### src/rtl/score_pkg.sv
// Shared definitions for the score accumulator: opcodes, FSM states and
// the saturation limits of the 20-bit signed score.
package score_pkg;

    localparam int SCORE_W = 20;

    typedef enum logic [1:0] {
        OP_ADD   = 2'b00,
        OP_SUB   = 2'b01,
        OP_CLEAR = 2'b10,
        OP_LOAD  = 2'b11
    } op_e;

    typedef enum logic [1:0] {
        IDLE = 2'd0,
        EXEC = 2'd1,
        DONE = 2'd2
    } state_e;

    localparam logic [SCORE_W-1:0] SCORE_MAX = 20'h7FFFF;
    localparam logic [SCORE_W-1:0] SCORE_MIN = 20'h80000;

endpackage

### src/rtl/score_accumulator.sv
// Signed score accumulator: takes add/sub/clear/load commands over valid/ready,
// drives the external adder from registers only, saturates and holds the score.
module score_accumulator
    import score_pkg::*;
#(
    parameter int WIDTH = SCORE_W
) (
    input  logic             clk,
    input  logic             rst_n,
    input  logic             in_valid,
    output logic             in_ready,
    input  logic [1:0]       in_op,
    input  logic [WIDTH-1:0] in_value,
    output logic [WIDTH-1:0] add_a,
    output logic [WIDTH-1:0] add_b,
    output logic             add_ci,
    input  logic [WIDTH-1:0] add_sum,
    output logic [WIDTH-1:0] score,
    output logic             done,
    output logic             ovf
);

    state_e                  state_q, state_d;
    op_e                     op_q, op_d;
    logic signed [WIDTH-1:0] val_q, val_d;
    logic signed [WIDTH-1:0] score_q, score_d;
    logic                    ovf_q, ovf_d;

    function automatic logic add_overflow(input logic signed [WIDTH-1:0] a,
                                          input logic signed [WIDTH-1:0] b,
                                          input logic signed [WIDTH-1:0] sum);
        return (a[WIDTH-1] == b[WIDTH-1]) && (sum[WIDTH-1] != a[WIDTH-1]);
    endfunction

    // Overflow always saturates toward the sign of the accumulated operand.
    function automatic logic signed [WIDTH-1:0] saturate(input logic signed [WIDTH-1:0] a);
        return a[WIDTH-1] ? SCORE_MIN : SCORE_MAX;
    endfunction

    // Adder operands depend on registered state only, so they are stable
    // from the first moment of EXEC regardless of what upstream is driving.
    always_comb begin
        add_a  = score_q;
        add_b  = '0;
        add_ci = 1'b0;
        if (state_q == EXEC) begin
            if (op_q == OP_ADD) begin
                add_b = val_q;
            end else if (op_q == OP_SUB) begin
                add_b  = ~val_q;
                add_ci = 1'b1;
            end
        end
    end

    always_comb begin
        state_d  = state_q;
        op_d     = op_q;
        val_d    = val_q;
        score_d  = score_q;
        ovf_d    = ovf_q;
        in_ready = 1'b0;
        done     = 1'b0;
        case (state_q)
            IDLE: begin
                in_ready = 1'b1;
                if (in_valid) begin
                    op_d    = op_e'(in_op);
                    val_d   = in_value;
                    state_d = EXEC;
                end
            end
            EXEC: begin
                state_d = DONE;
                case (op_q)
                    OP_ADD, OP_SUB: begin
                        if (add_overflow(add_a, add_b, add_sum)) begin
                            score_d = saturate(add_a);
                            ovf_d   = 1'b1;
                        end else begin
                            score_d = add_sum;
                        end
                    end
                    OP_CLEAR: begin
                        score_d = '0;
                        ovf_d   = 1'b0;
                    end
                    default: score_d = val_q;
                endcase
            end
            DONE: begin
                done    = 1'b1;
                state_d = IDLE;
            end
            default: state_d = IDLE;
        endcase
    end

    always_ff @(posedge clk) begin
        if (!rst_n) begin
            state_q <= IDLE;
            op_q    <= OP_ADD;
            val_q   <= '0;
            score_q <= '0;
            ovf_q   <= 1'b0;
        end else begin
            state_q <= state_d;
            op_q    <= op_d;
            val_q   <= val_d;
            score_q <= score_d;
            ovf_q   <= ovf_d;
        end
    end

    assign score = score_q;
    assign ovf   = ovf_q;

endmodule

### config.mk
export PLATFORM = asap7
export DESIGN_NAME = score_accumulator
export DESIGN_NICKNAME = d
export VERILOG_FILES = /design/src/rtl/score_pkg.sv /design/src/rtl/score_accumulator.sv
export SDC_FILE = /design/constraint.sdc
export NUM_CORES = 1
export LEC_CHECK = 0
export ABC_AREA = 1
export BUFFER_PORTS_ARGS = -buffer_cell BUFx2_ASAP7_75t_R
export CELL_PAD_IN_SITES_DETAIL_PLACEMENT = 1
export CELL_PAD_IN_SITES_GLOBAL_PLACEMENT = 1
export CORE_ASPECT_RATIO = 0.5
export CORE_MARGIN = 1
export CORE_UTILIZATION = 39
export CORNER = BC
export DETAILED_ROUTE_END_ITERATION = 8
export PLACE_DENSITY = 0.85
export RECOVER_POWER = 50
export SYNTH_ARGS = -nofsm -noshare
export SYNTH_HDL_FRONTEND = slang
export SYNTH_SLANG_ARGS = --single-unit
### constraint.sdc
# times in ps, capacitances in fF
create_clock -name clk -period 230 [get_ports clk]
set_input_delay 34.5 -clock clk [delete_from_list [all_inputs] [get_ports clk]]
set_output_delay 34.5 -clock clk [all_outputs]
set_load 5 [all_outputs]
==> results of run 1 <==
[flip-flops by register name, summed over array words and instances, names as in the netlist]
name	cells
add_a	20
op_q	2
ovf	1
state_q	2
val_q	20
[cells by family (layout without fill, tap and decap cells)]
| kind of cell | count (synthesis) | after routing | share of synthesized area, % |
|---|---|---|---|
| XOR/XNOR | 21 | 21 | 8.26 |
| flip-flops | 45 | 45 | 32.2 |
| AO/OA/AOI/OAI | 129 | 129 | 33.7 |
| buffers and inverters | 92 | 175 | 13.8 |
| AND/OR/NAND/NOR | 53 | 53 | 12.0 |
[cell usage after synthesis]
| cell type | instances | area, sq um |
|---|---|---|
| INVx1 | 46 | 2.01 |
| DFFHQNx1 | 45 | 13.1 |
| OA21x2 | 44 | 4.49 |
| AOI21x1 | 43 | 5.02 |
| BUFx2 | 40 | 2.92 |
| NAND2x1 | 23 | 2.01 |
| NOR2x1 | 23 | 2.01 |
| AO21x1 | 22 | 1.92 |
| OAI21x1 | 20 | 2.33 |
| XNOR2x2 | 20 | 3.21 |
| AND3x1 | 3 | 0.262 |
| AND2x2 | 2 | 0.175 |
| BUFx3 | 2 | 0.175 |
| INVx2 | 2 | 0.117 |
| BUFx12f | 1 | 0.262 |
| BUFx6f | 1 | 0.146 |
| NAND3x2 | 1 | 0.292 |
| NOR3x1 | 1 | 0.160 |
| XOR2x2 | 1 | 0.160 |
[worst min path at each step]
stage	start	endpoint	slack, ps
after global placement	ovf$_SDFFE_PN0P_	ovf$_SDFFE_PN0P_	36
after detailed placement	ovf$_SDFFE_PN0P_	ovf$_SDFFE_PN0P_	37
after CTS	in_valid	state_q[0]$_SDFFE_PN0P_	0.4
final	in_value[17]	val_q[17]$_SDFFE_PN0P_	4
after floorplan	in_valid	state_q[0]$_SDFFE_PN0P_	35
after global routing	in_value[17]	val_q[17]$_SDFFE_PN0P_	2
[repair_timing]
action,CTS,global route
endpoints found under the setup margin,13,0
endpoints found under the hold margin,0,1
hold buffers,0,1
setup buffers,1,0
[cells in the final DEF, fill, tap and decap left out, types with 2 or more instances in the layout]
master / synthesis / routed
AOI21x1: 43 / 43
OA21x2: 44 / 44
BUFx2: 40 / 112
NAND2x1: 23 / 23
BUFx3: 2 / 6
BUFx4: 0 / 5
NOR2x1: 23 / 23
AO21x1: 22 / 22
BUFx6f: 1 / 3
INVx2: 2 / 2
DFFHQNx1: 45 / 45
AND3x1: 3 / 3
AND2x2: 2 / 2
INVx1: 46 / 46
XNOR2x2: 20 / 20
OAI21x1: 20 / 20
[through the flow]
step                      hold slack, ps  worst slack, ps
after CTS                          0.387             11.8
after floorplan                     34.5             59.6
after global routing                1.84             6.09
final                               4.40             12.8
after detailed placement            36.8             40.1
after global placement              36.4             42.8
[critical path, delay by kind of cell, from the launching register on]
kind	cells	cell delay (ps)
buf+inv	2	51
flops	1	49
xor+xnor	1	30
simple gates	1	8
[cell type report]
cell class | count | area [sq um] | area share (%)
Inverter | 48 | 2.13 | 4.38
Sequential cell | 45 | 13.1 | 27.0
Timing Repair Buffer | 120 | 9.05 | 18.6
Clock buffer | 7 | 0.700 | 1.44
Tap cell | 52 | 1.52 | 3.12
Multi-Input combinational cell | 203 | 22.0 | 45.4
[routing by layer]
| layer | part of all wire, % | track usage, % |
|---|---|---|
| M6 | 0 | 0 |
| M4 | 7.8 | 2.81 |
| M7 | 0 | 0 |
| M2 | 39 | 14.5 |
| M3 | 46 | 13.3 |
| M5 | 7.3 | 3.28 |
[power breakdown]
| part | total [mW] | switching [mW] | internal [mW] |
|---|---|---|---|
| logic | 0.289 | 0.160 | 0.130 |
| clock network | 0.164 | 0.0954 | 0.0685 |
| registers | 0.348 | 0.0236 | 0.324 |
==> results.json, run 1 <==
{
  "status": "finished, final reports clean",
  "drt_iter0_drc": 58,
  "period_needed_ps": 217,
  "cts_tree": "built",
  "gp_congestion": 0.515,
  "rr_startpoint": "state_q[0]$_SDFFE_PN0P_",
  "finalNetCount": 468,
  "final_util_pct": 48.0,
  "grt_pass1_wl_microns": 1340,
  "grt_max_degree": 42,
  "startpoint": "op_q[0]$_SDFFE_PN0P_",
  "wl_per_cell_microns": 1.78,
  "crit_path_cell_trace": "BUFx3 -> XNOR2x2 -> NOR2x1 -> BUFx2",
  "endpoint": "add_b[3]",
  "rows": 26,
  "critPathLaunchType": "flip-flop",
  "ys_warn_count": 1,
  "holdPathStages": 2,
  "end_kind": "output port",
  "hold_viol_final": 0,
  "rsz0062_at_grt": "no",
  "n_antenna_cell": 0,
  "die_x_microns": 16.5,
  "fin_crit_sh_pct": 94.4,
  "portBuffers": 108,
  "path_clk_slew_ps": 19,
  "avgSynthCellArea_sq_um": 0.120,
  "syn_inst": 340,
  "cts.sinks": 45,
  "total_power_mw": 0.801,
  "instances_no_fill": 475,
  "grt-ovfl-total": 0,
  "ant_nets": 0,
  "setup_viol": 0,
  "area_delta_synth_final_pct": 19.0,
  "start_util_pct": 40.3,
  "dr.pass1.iters": 3,
  "cpMaxStageDelayCell": "DFFHQNx1",
  "routed_via_density": 6.21,
  "slew_viol_final": 0,
  "design_area_sq_um": 48.6,
  "wl_m4_microns": 66,
  "drive_gt1_share_pct": 46.6,
  "dpl_cell_area_sq_um": 47.7,
  "reg2reg_slack_ps": 40,
  "max_cap_violations": 0,
  "ir_worst_vdd_uv": 3830,
  "remaining_drc_errors": 0,
  "critical_path.max_fanout": 13,
  "cp_slowest_stage_delay_ps": 49,
  "clock_latency_ps": 42,
  "crit_required_ps": 196,
  "wl_m2_microns": 329,
  "die_h_microns": 9.23,
  "arrival_ps": 183,
  "vias": 2950,
  "worst_slew_pin_slew_ps": 105,
  "dieArea_sq_um": 152,
  "grt_usage_pct": 6.92,
  "fmax_ghz": 4.60,
  "fillers": 732,
  "drt-total-wl_microns": 845,
  "synth-seq-area-share_pct": 32.2,
  "relSlewSlack_pct": 67.1,
  "worst-setup-path-type": "flip-flop to output port",
  "worst_clock_skew_ps": 2.04,
  "grt_pass1_vias": 2962,
  "setup_tns_ps": 0,
  "core-area_sq_um": 101,
  "htreeDepth": 2,
  "yosysUniqueCellTypes": 19,
  "power_leakage_nw": 28.3,
  "clk_path_buf_depth": 2,
  "r2r_cells": 8,
  "dp.final_hpwl_microns": 678,
  "cts_root_buf": "BUFx4",
  "powerDensity_mw_per_mm2": 16500,
  "ys_ff_latch": 45,
  "syn_area_sq_um": 40.8,
  "io-pin-count": 109,
  "r2r-end": "add_a[7]$_SDFFE_PN0P_",
  "syn_nets": 385,
  "cts-buffers-inserted": 5,
  "ctsResizeCount": 0,
  "placed_cells": 466,
  "holdCritPathClass": "primary input to flip-flop",
  "route.m3.wl_microns": 387
}
No activity file was read; power rests on OpenSTA's default activity.
==> inputs of run 2 (changes only) <==
CORE_UTILIZATION = 40   (was 39)
CTS_BUF_LIST = BUFx4_ASAP7_75t_R BUFx8_ASAP7_75t_R   (was not set)
GPL_ROUTABILITY_DRIVEN = 1   (was not set)
PLACE_DENSITY = 0.87   (was 0.85)
==> run 2 against run 1 <==
Against the previous run: clock power increased by 9%; routed wire length increased by 0.24%; register-to-register slack got worse by 21 ps; count of clock-buffer cells in the layout increased by 1; sequential power about the same; utilization increased by 0.73 points; sequential cell count unchanged; critical path depth unchanged; non-clock buffer count unchanged; critical endpoint is now add_b[2]; highest routed layer unchanged; die area decreased by 2.1%; critical path type unchanged.
==> results.json, run 2 (synthesis gave the netlist of run 1 again) <==
{
  "status": "finished, final reports clean",
  "setup_viol": 0,
  "worst-setup-path-type": "flip-flop to output port",
  "area_delta_synth_final_pct": 19.0,
  "worst_clock_skew_ps": 2.77,
  "power.share.sequential_pct": 42.6,
  "relSlewSlack_pct": 65.1,
  "worst_slew_pin_slew_ps": 112,
  "switching_share_pct": 34.2,
  "intPower_mw": 0.537,
  "cp_slowest_stage_delay_ps": 46,
  "grt_usage_pct": 6.99,
  "cpMaxStageDelayCell": "DFFHQNx1",
  "fmax_ghz": 4.48,
  "crit_required_ps": 196,
  "finalNetCount": 468,
  "power_leakage_nw": 28.3,
  "setup_tns_ps": 0,
  "path_clk_slew_ps": 20,
  "drt_iter0_drc": 60,
  "vias": 2959,
  "die_h_microns": 9.14,
  "startpoint": "op_q[0]$_SDFFE_PN0P_",
  "critPathLaunchType": "flip-flop",
  "rsz0062_at_grt": "no",
  "grt_pass1_vias": 2919,
  "clock_latency_ps": 43,
  "powerDensity_mw_per_mm2": 16800,
  "ant_nets": 0,
  "core-area_sq_um": 99.7,
  "remaining_drc_errors": 0,
  "period_needed_ps": 223,
  "cts_tree": "built",
  "p_sw_mw": 0.280,
  "post-route-worst-setup-slack_ps": 6.56,
  "rr_startpoint": "state_q[0]$_SDFFE_PN0P_",
  "htreeDepth": 2,
  "drt-total-wl_microns": 847,
  "gp_congestion": 0.527,
  "die_x_microns": 16.3,
  "wl_per_cell_microns": 1.78,
  "dr.pass1.iters": 4,
  "grt_max_degree": 42,
  "ctsResizeCount": 0,
  "hold_start": "in_valid",
  "rows": 26,
  "holdCritPathClass": "primary input to flip-flop",
  "grt_pass1_wl_microns": 1340,
  "cts.sinks": 45,
  "drive_gt1_share_pct": 46.5,
  "n_antenna_cell": 0,
  "io-pin-count": 109,
  "max_cap_violations": 0,
  "pwr-share-clk_pct": 21.9,
  "final_common_cell": "BUFx2",
  "cts-buffers-inserted": 5,
  "pre_cts_slack_ps": 33.9,
  "portBuffers": 108,
  "ir_worst_vdd_uv": 4450,
  "start_util_pct": 40.9,
  "fin_crit_sh_pct": 97.1,
  "combPwrFrac_pct": 35.5,
  "routed_via_density": 6.22,
  "clk_path_buf_depth": 2,
  "dp.final_hpwl_microns": 682,
  "end_kind": "output port",
  "slew_viol_final": 0,
  "dieArea_sq_um": 149,
  "crit_path_cell_trace": "BUFx3 -> XNOR2x2 -> NOR2x1 -> BUFx2",
  "critical_path.max_fanout": 20,
  "grt-ovfl-total": 0,
  "arrival_ps": 189,
  "layout_common_cells": "BUFx2, INVx1, DFFHQNx1",
  "hold_viol_final": 0,
  "final_util_pct": 48.7,
  "cts_root_buf": "BUFx4"
}
-- run 2: cell count changes in the layout (fill, tap and decap cells not counted), sizes merged --
| cell | before | now |
|---|---|---|
| BUF | 127 | 128 |
-- run 2: area by class of cell --
class                   instances  area, sq um
fillers                       722         51.1
multi-input cells             203         22.0
flip-flops and latches         45         13.1
repair buffers                120         8.95
inverters                      48         2.11
well taps                      52         1.52
clock buffers                   8        0.816
-- run 2: worst max-delay path, delay by kind of cell, from the launching register on --
family	cells	cell delay, ps
and+or+nand+nor	1	7
buffers and inverters	2	56
DFF	1	46
xor gates and xnor gates	1	31
-- run 2: final timing paths --
path                            depth (start not counted)  slack (ps)                      end
worst max-delay path                                    4           7                 add_b[2]
worst min-delay path                                    2           2  state_q[0]$_SDFFE_PN0P_
worst max register to register                          9          19    add_a[7]$_SDFFE_PN0P_
worst min register to register                          1          37         ovf$_SDFFE_PN0P_
-- run 2: timing repair --
action                                  in CTS  in global routing
setup buffers                                3                  0
hold buffers                                 0                  0
endpoints found under the setup margin      13                  0
-- run 2: per-layer routing --
| layer | routed length, microns | vias up | global-route usage [%] |
|---|---|---|---|
| M7 | 0 | - | 0 |
| M6 | 0 | 0 | 0 |
| M5 | 55 | 0 | 3.07 |
| M4 | 76 | 76 | 3.34 |
| M3 | 392 | 160 | 13.7 |
| M2 | 322 | 1497 | 13.9 |
| M1 | - | 1226 | - |
-- run 2: stage by stage --
step | instances | hold slack [ps] | area (sq um) | total power [mW]
floorplan | 340 | 34.5 | 40.8 | 0.601
global placement | 465 | 38.3 | 47.5 | 0.647
detailed placement | 465 | 38.3 | 47.5 | 0.650
CTS | 476 | 1.32 | 48.6 | 0.822
global route | 476 | 0.160 | 48.6 | 0.840
finish | 476 | 1.68 | 48.6 | 0.817
-- run 2: power groups by stage --
| stage | Sequential [mW] | Combinational [mW] | Clock [mW] |
|---|---|---|---|
| after detailed placement | 0.359 | 0.290 | 0 |
| after global placement | 0.359 | 0.288 | 0 |
| after CTS | 0.349 | 0.293 | 0.181 |
| after global routing | 0.350 | 0.301 | 0.189 |
| final | 0.348 | 0.290 | 0.179 |
| after floorplan | 0.356 | 0.244 | 0 |
==> inputs of run 3 (changes only) <==
clock period = 250 ps   (was 230 ps; I/O delays follow)
==> run 3 against run 2 <==
Against the previous run: sequential power is 7.8% lower; sequential cell count stayed put; cell count is 0.84% lower; register-to-register slack better by 4 ps; critical path type unchanged; largest cell class unchanged; via count is 1.4% higher; setup slack better by 7.3 ps; combinational power is 8.6% lower.
==> results.json, run 3 (synthesis gave the netlist of run 1 again) <==
{
  "status": "finished, final reports clean",
  "postCtsSetupRepairBufs": 0,
  "cpMaxStageDelayCell": "DFFHQNx2",
  "instances_no_fill": 472,
  "setup_viol": 0,
  "grt_max_degree": 42,
  "end_kind": "output port",
  "crit_required_ps": 213,
  "cts.sinks": 45,
  "cts_tree": "built",
  "critPathTopFamily": "flip-flops",
  "clock_latency_ps": 43,
  "r2r-end": "val_q[4]$_SDFFE_PN0P_",
  "combPwrFrac_pct": 35.2,
  "finalNetCount": 464,
  "fin_hold_ws_ps": 4.65,
  "routed_via_density": 6.36,
  "reg2reg_slack_ps": 23,
  "worst-setup-path-type": "flip-flop to output port",
  "layout_common_cells": "BUFx2, INVx1, OA21x2, DFFHQNx1, AOI21x1",
  "grt-ovfl-total": 0,
  "dpl_cell_area_sq_um": 47.5,
  "drt_iter0_drc": 61,
  "switching_share_pct": 34.5,
  "fmax_ghz": 4.23,
  "hold_buffers": 0,
  "hold_viol_final": 0,
  "area_delta_synth_final_pct": 18.3,
  "start_util_pct": 40.9,
  "die_h_microns": 9.14,
  "clk_path_buf_depth": 2,
  "core-area_sq_um": 99.7,
  "power_leakage_nw": 28.0,
  "io-pin-count": 109,
  "design_area_sq_um": 48.3,
  "remaining_drc_errors": 0,
  "fin_crit_sh_pct": 94.5,
  "relSlewSlack_pct": 65.9,
  "holdPathStages": 2,
  "ctsResizeCount": 0,
  "ant_nets": 0,
  "slew_viol_final": 0,
  "dr.pass1.iters": 4,
  "ir_worst_vdd_uv": 3360,
  "grt_pass1_wl_microns": 1410,
  "dp.final_hpwl_microns": 694,
  "vias": 3000,
  "n_antenna_cell": 0,
  "hold_start": "in_valid",
  "critical_path.max_fanout": 20,
  "pwr-share-clk_pct": 22.1,
  "hold_path_end": "state_q[0]$_SDFFE_PN0P_",
  "worst_slew_pin_slew_ps": 109,
  "max_cap_violations": 0,
  "wl_per_cell_microns": 1.88,
  "grt_usage_pct": 7.37,
  "final_util_pct": 48.4,
  "p_sw_mw": 0.259,
  "powerDensity_mw_per_mm2": 15600,
  "portBuffers": 108,
  "final_common_cell": "BUFx2",
  "critPathLaunchType": "flip-flop",
  "path_clk_slew_ps": 19,
  "dieArea_sq_um": 149,
  "grt_pass1_vias": 2988,
  "cts-buffers-inserted": 5,
  "drt-total-wl_microns": 888,
  "rsz0062_at_grt": "no",
  "setup_tns_ps": 0,
  "intPower_mw": 0.493,
  "arrival_ps": 199,
  "critPathBufInv": 2,
  "power.share.sequential_pct": 42.7,
  "period_needed_ps": 236,
  "holdCritPathClass": "primary input to flip-flop",
  "r2r_cells": 5,
  "worst_clock_skew_ps": 2.20,
  "cp_slowest_stage_delay_ps": 56,
  "gp_congestion": 0.513,
  "rows": 26,
  "htreeDepth": 2,
  "drive_gt1_share_pct": 46.2,
  "placed_cells": 464,
  "crit_path_cell_trace": "NAND3x2 -> BUFx4f -> NOR2x1 -> BUFx2",
  "die_x_microns": 16.3,
  "cts_root_buf": "BUFx4",
  "rr_startpoint": "state_q[1]$_SDFFE_PN0P_"
}
## run 3: cell types whose count changed in the layout (fill, tap and decap cells not counted)
cell      previous run  this run
DFFHQNx2             0         1
DFFHQNx1            45        44
BUFx3                9         4
BUFx4f               0         1
## run 3: final cells by class
| cell class | count | area (sq um) |
|---|---|---|
| timing repair buffer | 116 | 8.63 |
| multi-input combinational | 203 | 22.0 |
| clock buffer | 8 | 0.816 |
| sequential | 45 | 13.1 |
| inverter | 48 | 2.11 |
| tap | 52 | 1.52 |
| fill | 739 | 51.4 |
## run 3: metal layers
layer | share of wire [%] | track usage, % | vias to the layer above | routed length [microns]
M1 | - | - | 1218 | -
M2 | 38 | 15.0 | 1540 | 341
M3 | 46 | 14.7 | 163 | 411
M4 | 8.1 | 2.99 | 79 | 72
M5 | 7.0 | 3.27 | 0 | 62
M6 | 0 | 0 | 0 | 0
M7 | 0 | 0 | - | 0
## run 3: worst max-delay path by stage
| stage | start | endpoint | slack [ps] | cells after the start |
|---|---|---|---|---|
| after floorplan | state_q[1]$_SDFFE_PN0P_ | add_b[0] | 77 | 3 |
| after global placement | op_q[0]$_SDFFE_PN0P_ | add_a[5]$_SDFFE_PN0P_ | 50 | 5 |
| after detailed placement | op_q[0]$_SDFFE_PN0P_ | add_a[4]$_SDFFE_PN0P_ | 47 | 5 |
| after CTS | state_q[1]$_SDFFE_PN0P_ | add_b[17] | 4 | 4 |
| after global routing | state_q[1]$_SDFFE_PN0P_ | add_b[12] | 6 | 4 |
| final | state_q[1]$_SDFFE_PN0P_ | add_b[12] | 14 | 4 |
## run 3: power by group through the flow
stage | registers (mW) | clock network (mW) | logic, mW
2_1_floorplan | 0.328 | 0 | 0.225
3_3_place_gp | 0.331 | 0 | 0.265
3_5_place_dp | 0.332 | 0 | 0.267
4_1_cts | 0.322 | 0.168 | 0.268
5_1_grt | 0.323 | 0.174 | 0.276
6_report | 0.321 | 0.166 | 0.265
## run 3: per-stage QoR
step | setup WS [ps] | power, mW
2_1_floorplan | 76.6 | 0.553
3_3_place_gp | 49.7 | 0.597
3_5_place_dp | 47.4 | 0.599
4_1_cts | 3.66 | 0.757
5_1_grt | 5.57 | 0.773
6_report | 13.9 | 0.752
## run 3: worst reg2reg max path, stage delays in order, from the launching register on
cell	delay [ps]
DFFHQNx2	55
AND3x1	27
INVx1	31
BUFx2	57
AOI21x1	31
OA21x2	18
